==> src/rtl/instruction_decoder.sv <==
// Decode stage: splits the instruction into fields, reads operands from a 16x32 register file
// with writeback bypass, and produces execute/memory/writeback stage controls.
module instruction_decoder #(
  parameter int unsigned bus = 32
) (
  input  logic           clk,
  input  logic           rst,
  input  logic [31:0]    instruction,
  input  logic [bus-1:0] WBd,
  input  logic [bus-1:0] PCi,
  input  logic [3:0]     RDwb,
  input  logic           WE,
  output logic [bus-1:0] OPA,
  output logic [bus-1:0] OPB,
  output logic [bus-1:0] STR_DATA,
  output logic [bus-1:0] PCo,
  output logic [bus-1:0] RKo,
  output logic [3:0]     RDo,
  output logic [1:0]     FUNTYPE,
  output logic [1:0]     FUNCODE,
  output logic           selWB,
  output logic           selMEMRD,
  output logic           selMEMWR,
  output logic           selCACHEWR,
  output logic           selCACHESH,
  output logic           selBRANCH
);

  logic [bus-1:0] regs_q [16];

  logic [1:0]     funtype;
  logic [1:0]     funcode;
  logic [3:0]     ra;
  logic [3:0]     rb;
  logic [3:0]     rd;
  logic [14:0]    imm;
  logic           imm_sel;
  logic [bus-1:0] imm_ext;
  logic [bus-1:0] rdata_a;
  logic [bus-1:0] rdata_b;
  logic [bus-1:0] rdata_d;

  assign funtype = instruction[31:30];
  assign funcode = instruction[29:28];
  assign ra      = instruction[27:24];
  assign rb      = instruction[23:20];
  assign rd      = instruction[19:16];
  assign imm     = instruction[15:1];
  assign imm_sel = instruction[0];
  assign imm_ext = {{(bus - 15){imm[14]}}, imm};

  // Reset loads each register with its own index.
  always_ff @(posedge clk) begin
    if (rst) begin
      for (int n = 0; n < 16; n++) begin
        regs_q[n] <= bus'(n);
      end
    end else if (WE) begin
      regs_q[RDwb] <= WBd;
    end
  end

  // Same-cycle writeback bypass on every read port.
  always_comb begin
    rdata_a = (WE && (RDwb == ra)) ? WBd : regs_q[ra];
    rdata_b = (WE && (RDwb == rb)) ? WBd : regs_q[rb];
    rdata_d = (WE && (RDwb == rd)) ? WBd : regs_q[rd];
  end

  always_comb begin
    OPA      = rdata_a;
    OPB      = imm_sel ? imm_ext : rdata_b;
    STR_DATA = rdata_d;
    RKo      = imm_ext;
    RDo      = rd;
    PCo      = PCi;
    FUNTYPE  = funtype;
    FUNCODE  = funcode;
  end

  always_comb begin
    selWB      = 1'b0;
    selMEMRD   = 1'b0;
    selMEMWR   = 1'b0;
    selCACHEWR = 1'b0;
    selCACHESH = 1'b0;
    selBRANCH  = 1'b0;
    unique case (funtype)
      2'b00: selWB = 1'b1;
      2'b01: begin
        unique case (funcode)
          2'b00: begin
            selMEMRD = 1'b1;
            selWB    = 1'b1;
          end
          2'b01:   selMEMWR   = 1'b1;
          2'b10:   selCACHEWR = 1'b1;
          default: selCACHESH = 1'b1;
        endcase
      end
      2'b10:   selBRANCH = 1'b1;
      default: ;
    endcase
  end

endmodule

==> config.mk <==
export PLATFORM = asap7
export DESIGN_NAME = instruction_decoder
export DESIGN_NICKNAME = d
export VERILOG_FILES = /design/src/rtl/instruction_decoder.sv
export SDC_FILE = /design/constraint.sdc
export NUM_CORES = 1
export LEC_CHECK = 0
export BUFFER_PORTS_ARGS = -buffer_cell BUFx2_ASAP7_75t_R
export CAP_MARGIN = 30
export CORE_UTILIZATION = 57
export CORNER = BC
export CTS_BUF_LIST = BUFx2_ASAP7_75t_R BUFx4_ASAP7_75t_R BUFx8_ASAP7_75t_R
export CTS_CLUSTER_SIZE = 16
export DETAILED_ROUTE_END_ITERATION = 12
export PLACE_DENSITY = 0.79
export REMOVE_ABC_BUFFERS = 1
export SYNTH_ARGS = -nofsm -noshare
export SYNTH_HDL_FRONTEND = slang
export SYNTH_SLANG_ARGS = --single-unit
==> constraint.sdc <==
# times in ps, capacitances in fF
create_clock -name clk -period 170 [get_ports clk]
set_input_delay 8.5 -clock clk [delete_from_list [all_inputs] [get_ports clk]]
set_output_delay 8.5 -clock clk [all_outputs]
set_load 1 [all_outputs]
; Word level (Yosys, flattened, before mapping)
; Memories as Yosys holds them, arrays and structs flattened.
; Cells that the tools add are included.
[word_totals]
reg_bits = 0
mem_bits_rw = 512
mem_count = 1
[classes]
eq_ne = 7
n_mux = 22
n_reduce_logical = 7
[mem_list]
columns = name, depth, word_bits, rd, rd_ports_with_merged_regs, write_ports, line
row1 = regs_q, 16, 32, 3, 0, 16, 29  ; logic [bus-1:0] regs_q [16];
[ops]
columns = op, n
row1 = $mux W32, 5
row2 = $reduce_or A32 Y1, 1
row3 = $mux W1, 15
row4 = $eq A4 B4 Y1, 3
row5 = $eq A2 B1 Y1 const B, 2
row6 = $eq A2 B2 Y1 const B, 2
row7 = $logic_not A2 Y1, 2
row8 = $mux W4, 1
row9 = $logic_and A1 B1 Y1, 3
row10 = $reduce_or A3 Y1, 1
row11 = $pmux W1 S2, 1

; Longest topological paths before layout
; Gate-level depths: netlist (run 1).
[logic_depth]
ltp_word = 5
depth_mapped = 8
ltp_nobuf = 5

; Least setup slack after synthesis (run 1)
; No wires, ideal clock.
[synth_timing]
path_type = input-to-reg
from = input port rst
to = memory regs_q[11][25]
t_arrival_ps = 157.3
t_required_ps = 154.9
setup_slack_ps = -2.3
path_stages = 8
cell_sequence = BUFx2 INVx2 AND4x1 BUFx2 NAND2x1 BUFx2 OAI21x1 OA21x2
[synth_lines]
columns = element, line
row1 = from (decl), 7  ; input logic rst,
row2 = to (decl), 29

==> flow_summary.ini, run 1 <==
[timing]
report.final.slew_viol_count = 0
final.setup.worst_slack_ps = -78.8
setup_tns_ps = -6675
fin_skew_ps = 0
finalCritPeriodShare_pct = 146
max_slew.worst_pin.slew_ps = 131
setup_viol = 96
finalHoldViolations = 0
maxSlewHeadroom_pct = 59.1
final.min_clock_period_ps = 249
rsz0062_at_grt = yes
max_freq_mhz = 4020

[grt]
grt_pass1_vias = 43004
grt_max_degree = 66
use_m3_pct = 38.4
grt_pass1_wl_mm = 25.5
use_m4_pct = 6.95
grt_overflow = 0
grt_use_m2_pct = 42.8
grt_usage_pct = 19.1
global_route.peak_usage_layer = M2

[cells_and_area]
final_util_pct = 65.7
multi_input_area_um2 = 330
largest_reg_flops = 512
fillers = 4917
regMostFlops = regs_q
syn_to_final_growth_pct = 14.1
layout.nets = 5238
reg.largest.list = regs_q (512)
register_area_um2 = 151
diodes = 0
drive_above_1_share_pct = 49.0
final_area_um2 = 617

[setup_path]
path_cells = BUFx3 > NAND2x1 > OA211x2 > OR3x1 > OA21x2 > AO221x1 > BUFx3
crit_top_cell = BUFx3
critPathBufInv = 2
cp_top_family = compound AO/OA/AOI/OAI gates
critPathArrivalTime_ps = 240
worstSetupStartpointType = register
crit_path_end_kind = output pin
cp.required_ps = 162
cp_max_fo = 3
cp_slowest_cell = DFFHQNx1
critical_path_class = register to output pin
slowest_delay_ps = 40

[synthesis]
yosys-top-cells-area = DFFHQNx1 28%, OA211x2 15%, NAND2x1 12%
yosys_warnings = 1
avgSynthCellArea_um2 = 0.115
ys_ff_latch = 512
ys_types = 35
yosysMostFrequentCell = NAND2x1
ys.flop_type = DFFHQNx1
synth_area_um2 = 541
ys_async_sr_fraction_pct = 0
seq_area_frac_synth_pct = 27.6
netlist.area_leader.share_pct = 27.6
synth_cells = 4687
ys_top_cells_by_count = 720 x NAND2x1, 705 x OA211x2, 512 x DFFHQNx1
synth_top_area_cell = DFFHQNx1

[routing]
drc = 0
drt_iter0_markers = 1883
vias_per_cell = 9.28
wl_per_cell_um = 3.27
vias = 50667
firstDrtPassIters = 6
routed_wl_mm = 17.8
ant_nets = 0

[die]
fp.dieArea_um2 = 1080
num_rows = 113
die_h_um = 32.8
die_w_um = 32.8
io-pin-count = 277
initial_core_util_pct = 57.6
core_um2 = 939

[power]
peakVddDrop_mv = 8.18
p_leak_nw = 478
power_density_nw_per_um2 = 19000

[clocking]
clk_pin_slew_ps = 12
cts_tree = done
clock_latency_ps = 70
cts_buffer_depth = 3
cts.sinks = 512
cts_buffers = 66
cts_root_buf = BUFx8
h-tree-depth = 3

[placed_design]
dp_hpwl_mm = 11.9
place_worst_setup_slack_ps = -42.5
dpl_cell_area_um2 = 583
gp_congestion = 0.624
numPortBuffers = 212

[min_path]
min_path_type = input pin to register

[run_status]
status = finished, violations left
violations = negative setup slack

[flow_run]
max_cap_violations = 0
==> cells by family after synthesis <==
kind of cell | after synthesis | share of synthesized area, %
AOI/OAI and AO/OA | 1882 | 38.7
and+or+nand+nor | 1326 | 21.8
buffers and inverters | 958 | 11.6
DFF | 512 | 27.6
xor gates and xnor gates | 9 | 0.269
==> per-layer routing <==
layer  wire length [um]  share of wire (%)
M5                  772                4.3
M4                 3730                 21
M7                    7              0.039
M2                 4880                 27
M6                   79               0.44
M3                 8370                 47
==> metrics by stage <==
step	std cells	hold slack [ps]	power, mW
detailed placement	5168	17.1	7.60
floorplan	4065	12.1	6.37
global placement	5168	17.1	7.58
CTS	5445	0.129	11.6
finish	5461	4.75	11.7
global route	5461	1.26	11.9
==> final cells by class <==
cell class	count	area share (%)
Tap cell	283	1.34
Multi-Input combinational cell	3217	53.4
Sequential cell	512	24.5
Timing Repair Buffer	1002	15.7
Inverter	336	2.40
Clock buffer	97	2.45
Clock inverter	14	0.151
==> what timing repair did <==
action                     CTS  global route
gates resized for setup    185            69
pin swaps                  280           127
setup endpoints to repair   96            96
hold buffers               129             0
hold endpoints to repair   512             0
setup buffers               37            16
==> worst min-delay path, delay by kind of cell <==
kind | cells | cell delay (ps)
buffers and inverters | 3 | 53
AO/OA/AOI/OAI | 1 | 22
==> path summary, 6_finish.rpt <==
check | startpoint | to | slack, ps | depth (start not counted)
worst min register to register | regs_q[8][27] | regs_q[8][27] | 46 | 2
worst max register to register | regs_q[9][22] | regs_q[9][22] | 46 | 5
worst min-delay path | WBd[22] | regs_q[8][22] | 5 | 4
worst max-delay path | regs_q[7][11] | OPA[11] | -79 | 7
==> report_power, final <==
group | leakage [nW] | total [mW] | switching (mW) | internal, mW
combinational | 375 | 2.88 | 1.43 | 1.45
clock | 13.4 | 4.07 | 1.81 | 2.26
sequential | 89.4 | 4.79 | 0.0973 | 4.69
==> cell usage in the layout (no fill, tap or decap), drive strengths merged <==
master and instances:
AND2 53, AND3 173, AND4 68, AO21 316, AO22 1, AO221 80, AO222 1, AO33 2
AOI22 1, BUF 1099, DFFHQN 512, INV 350, NAND2 723, NAND3 3, NOR2 65, NOR3 3
OA21 406, OA211 705, OA222 15, OA33 64, OAI21 291, OR2 4, OR3 231, OR4 2
OR5 1, XNOR2 1, XOR2 8
No activity file was read; power rests on OpenSTA's default activity.
==> inputs of run 2 (changes only) <==
--- a/config.mk
+++ b/config.mk
@@ -12,6 +12,7 @@
 export CTS_BUF_LIST = BUFx2_ASAP7_75t_R BUFx4_ASAP7_75t_R BUFx8_ASAP7_75t_R
 export CTS_CLUSTER_SIZE = 16
 export DETAILED_ROUTE_END_ITERATION = 12
+export MAX_ROUTING_LAYER = M5
 export PLACE_DENSITY = 0.79
 export REMOVE_ABC_BUFFERS = 1
 export SYNTH_ARGS = -nofsm -noshare
==> flow_summary.ini, run 2 (same netlist as run 1, synthesis figures left out) <==
[placed_design]
place_worst_setup_slack_ps = -46.0
gp_congestion = 0.718
numPortBuffers = 212
dpl_cell_area_um2 = 582
dp.cells = 5148
dp_hpwl_mm = 12.0

[grt]
grt_usage_pct = 24.9
grt_overflow = 0
grt_max_degree = 56
grt_pass1_wl_mm = 25.6
grt_pass1_vias = 42529

[setup_path]
r2r-start = regs_q[13][16]
crit_path_end_kind = output pin
crit_start = regs_q[7][31]
r2r_slack_ps = 49
cp_max_fo = 3
critPathArrivalTime_ps = 243
r2r_end = regs_q[13][16]
critical_path_class = register to output pin
worstSetupStartpointType = register
reg2reg_depth = 5
cp.required_ps = 162

[timing]
fin_skew_ps = 0
rsz0062_at_grt = yes
max_slew.worst_pin.slew_ps = 113
max_freq_mhz = 3970
final.min_clock_period_ps = 252
setup_tns_ps = -6986
maxSlewHeadroom_pct = 64.7
report.final.slew_viol_count = 0
finalHoldViolations = 0
finalCritPeriodShare_pct = 148
setup_viol = 96
final.setup.worst_slack_ps = -81.8

[cells_and_area]
fillers = 4826
layout_commonest_cell = NAND2x1
diodes = 0
final_cell_mix = 716 x NAND2x1, 705 x OA211x2, 527 x BUFx3
layout.nets = 5215
regMostFlops = regs_q
largest_reg_flops = 512
drive_above_1_share_pct = 48.8
instances_no_fill = 5443
syn_to_final_growth_pct = 13.9
reg.largest.list = regs_q (512)
final_area_um2 = 616

[die]
die_w_um = 32.8
num_rows = 113
fp.dieArea_um2 = 1080
io-pin-count = 277
core_um2 = 939
initial_core_util_pct = 57.6
die_h_um = 32.8

[routing]
drc = 0
m2Wirelength_mm = 5.09
firstDrtPassIters = 7
wl_per_cell_um = 3.28
ant_nets = 0
vias = 50693
routed-wl-m3_mm = 8.51
dr_wl_m4_mm = 3.55
vias_per_cell = 9.31
drt_iter0_markers = 1749
routed_wl_mm = 17.9

[min_path]
hold_end = regs_q[8][6]
holdPathStages = 4
min_path_type = input pin to register
timing.hold.worst.start = WBd[6]

[power]
power_mw = 11.7
peakVddDrop_mv = 9.15
p_leak_nw = 477
power_density_nw_per_um2 = 19000

[clocking]
h-tree-depth = 2
cts_tree = done
cts_root_buf = BUFx8
clk_pin_slew_ps = 12
cts.sinks = 512
cts_buffers = 61
cts_buffer_depth = 3
clock_latency_ps = 74

[run_status]
violations = negative setup slack
status = finished, violations left

[flow_run]
max_cap_violations = 0
==> run 2: cell count changes in the layout (fill, tap and decap cells not counted) <==
| cell | delta |
|---|---|
| BUFx6f | +1 |
| INVx3 | -3 |
| INVx6 | -1 |
| AND2x4 | +2 |
| AND2x2 | -2 |
| DFFHQNx1 | +2 |
| BUFx3 | -21 |
| DFFHQNx2 | -2 |
| INVx2 | +4 |
| BUFx24 | +1 |
| BUFx8 | +1 |
==> run 2: worst max-delay path by stage <==
stage / endpoint / depth (start not counted)
after floorplan: regs_q[13][10] / 5
after global placement: OPA[6] / 9
after detailed placement: OPA[6] / 9
after CTS: STR_DATA[31] / 7
after global routing: OPA[16] / 7
final: STR_DATA[31] / 7
==> run 2: per-stage QoR <==
stage	util [%]	hold WS, ps
4_1_cts	65.4	0.984
3_5_place_dp	61.9	17.1
5_1_grt	65.6	3.41
2_1_floorplan	-	12.1
3_3_place_gp	61.9	17.1
6_report	65.6	8.41
==> run 2: layer usage <==
metal / vias to the layer above / track usage [%] / part of all wire, %
M1: 17545 / - / -
M2: 26746 / 43.6 / 28
M7: - / - / 0
M4: 746 / 6.08 / 20
M5: 0 / 4.10 / 4.1
M3: 5656 / 39.1 / 48
M6: 0 / - / 0
==> run 2: worst max-delay path: stages (launching register included) <==
cell,delay [ps]
DFFHQNx1,45
BUFx3,18
NAND2x1,6
OA211x2,28
OR3x1,21
AND4x1,13
AO221x1,23
BUFx3,14
==> run 2: area by class of cell <==
class / instances / area (um^2) / share of cell area [%]
multi-input cells: 3217 / 330 / 53.6
repair buffers: 984 / 95.5 / 15.5
clock buffers: 97 / 15.2 / 2.47
well taps: 283 / 8.25 / 1.34
inverters: 336 / 14.8 / 2.40
clock inverters: 14 / 0.831 / 0.135
flip-flops and latches: 512 / 151 / 24.6
==> run 2: repair_timing <==
item                                   CTS  global route
gates resized for setup                192            62
setup endpoints to repair               96            96
hold buffers                           130             0
setup buffers                           39            15
endpoints found under the hold margin  512             0
pin swaps                              298           133
==> run 2: where the power goes <==
| part | switching [mW] | total, mW | internal [mW] |
|---|---|---|---|
| clock network | 1.79 | 4.06 | 2.27 |
| logic | 1.43 | 2.88 | 1.45 |
| registers | 0.0989 | 4.79 | 4.69 |
| total | 3.32 | 11.7 | 8.40 |
==> inputs of run 3 (changes only) <==
--- a/config.mk
+++ b/config.mk
@@ -14,7 +14,9 @@
 export DETAILED_ROUTE_END_ITERATION = 12
 export MAX_ROUTING_LAYER = M5
 export PLACE_DENSITY = 0.79
+export RECOVER_POWER = 50
 export REMOVE_ABC_BUFFERS = 1
+export SKIP_LAST_GASP = 1
 export SYNTH_ARGS = -nofsm -noshare
 export SYNTH_HDL_FRONTEND = slang
 export SYNTH_SLANG_ARGS = --single-unit
==> constraint.sdc (replaced) <==
# times in ps, capacitances in fF
create_clock -name clk -period 170 [get_ports clk]
set_input_delay 8.5 -clock clk [delete_from_list [all_inputs] [get_ports clk]]
set_output_delay 8.5 -clock clk [all_outputs]
set_load 0.5 [all_outputs]
==> flow_summary.ini, run 3 (same netlist as run 1, synthesis figures left out) <==
[run_status]
status = finished, violations left
violations = negative setup slack

[setup_path]
r2r-start = regs_q[5][1]
crit_path_end_kind = output pin
r2r_end = regs_q[5][1]
cp.required_ps = 162
worstSetupStartpointType = register
path_cells = BUFx3 > NAND2x1 > OA211x2 > OR3x1 > AND4x1 > AO221x1 > BUFx3
r2r_slack_ps = 45
critical_path_class = register to output pin
cp_slowest_cell = DFFHQNx1
cp_max_fo = 3
reg2reg_depth = 5
critPathArrivalTime_ps = 241
slowest_delay_ps = 45
crit_top_cell = BUFx3

[clocking]
cts_tree = done
cts_buffer_depth = 3
cts_root_buf = BUFx8
cts_buffers = 66
cts.sinks = 512
h-tree-depth = 3
clk_pin_slew_ps = 12
clock_latency_ps = 70

[die]
fp.dieArea_um2 = 1080
die_h_um = 32.8
core_um2 = 939
initial_core_util_pct = 57.6
die_w_um = 32.8
io-pin-count = 277
num_rows = 113

[routing]
drt_iter0_markers = 1840
routed.top_layer = M5
routed-wl-m3_mm = 8.47
firstDrtPassIters = 7
ant_nets = 0
m2Wirelength_mm = 5.18
routed_wl_mm = 17.9
dr_wl_m4_mm = 3.55
drc = 0
vias_per_cell = 9.29
vias = 50439
wl_per_cell_um = 3.30

[timing]
report.final.slew_viol_count = 0
rsz0062_at_grt = yes
finalCritPeriodShare_pct = 147
max_freq_mhz = 4020
setup_viol = 399
max_slew.worst_pin.slew_ps = 155
maxSlewHeadroom_pct = 51.7
finalHoldViolations = 0
fin_skew_ps = 0
final.min_clock_period_ps = 249
final.setup.worst_slack_ps = -79.1

[grt]
grt_pass1_wl_mm = 25.5
grt_overflow = 0
grt_usage_pct = 24.8
grt_pass1_vias = 42082
grt_max_degree = 65

[power]
power_density_nw_per_um2 = 19300
peakVddDrop_mv = 8.01
p_leak_nw = 469

[cells_and_area]
regMostFlops = regs_q
drive_above_1_share_pct = 48.9
largest_reg_flops = 512
syn_to_final_growth_pct = 13.2
final_cell_mix = 721 x NAND2x1, 705 x OA211x2, 498 x BUFx3
layout.nets = 5210
final_util_pct = 65.2
reg.largest.list = regs_q (512)
layout_commonest_cell = NAND2x1
final_area_um2 = 613
diodes = 0
instances_no_fill = 5432

[placed_design]
dpl_cell_area_um2 = 580
dp.cells = 5134
place_worst_setup_slack_ps = -58.0
dp_hpwl_mm = 11.9
gp_congestion = 0.720
numPortBuffers = 212

[min_path]
timing.hold.worst.start = WBd[21]
hold_end = regs_q[4][21]
min_path_type = input pin to register
holdPathStages = 4

[flow_run]
max_cap_violations = 0
## run 3: changes by cell type in the layout (fill, tap and decap cells not counted), moves of 3 or more
| cell | delta |
|---|---|
| DFFHQNx2 | +18 |
| BUFx8 | +5 |
| NAND2x1 | +5 |
| INVx2 | -5 |
| BUFx4f | +3 |
| BUFx6f | -38 |
| NAND2x2 | -5 |
| DFFHQNx1 | -18 |
| BUFx2 | +51 |
| BUFx3 | -29 |
## run 3: worst max-delay path by stage
stage	startpoint	endpoint	slack (ps)	depth (start not counted)
after global routing	regs_q[5][16]	STR_DATA[16]	-86	7
after CTS	regs_q[7][30]	STR_DATA[30]	-81	6
after global placement	RDwb[1]	OPA[13]	-58	7
after detailed placement	RDwb[1]	OPA[13]	-58	7
after floorplan	rst	regs_q[13][10]	-284	5
final	regs_q[5][16]	STR_DATA[16]	-79	7
## run 3: metal layers
layer  track usage (%)  vias up
M1                   -    17529
M2                43.8    26569
M3                39.0     5523
M4                6.04      818
M5                3.94        0
M6                   -        0
M7                   -        -
## run 3: through the flow
stage	setup TNS [ps]	total power [mW]	hold WS (ps)
6_report	-9095	11.8	4.76
3_3_place_gp	-9975	7.55	17.1
4_1_cts	-7089	11.7	0.720
3_5_place_dp	-10285	7.57	17.1
5_1_grt	-9308	12.0	2.71
2_1_floorplan	-105797	6.35	12.1
## run 3: timing repair
action,CTS,global route
resized for setup,180,76
pin swaps,274,136
endpoints found under the hold margin,512,0
hold buffers,127,0
endpoints found under the setup margin,96,96
setup buffers,44,17
## run 3: layout make-up
type,instances,area (um^2)
well taps,283,8.25
clock inverters,10,0.612
flip-flops and latches,512,152
multi-input cells,3217,330
repair buffers,974,91.6
inverters,336,14.8
fillers,4928,326
clock buffers,100,16.1
## run 3: report_power, final
group | internal, mW | switching [mW] | total, mW
Clock | 2.39 | 1.78 | 4.18
Sequential | 4.69 | 0.0987 | 4.79
Combinational | 1.43 | 1.40 | 2.83
## run 3: worst max-delay path, delay by kind of cell (launching register included)
kind            cells  cell delay [ps]
flops               1               45
compound gates      2               51
buf+inv             2               33
simple gates        3               39
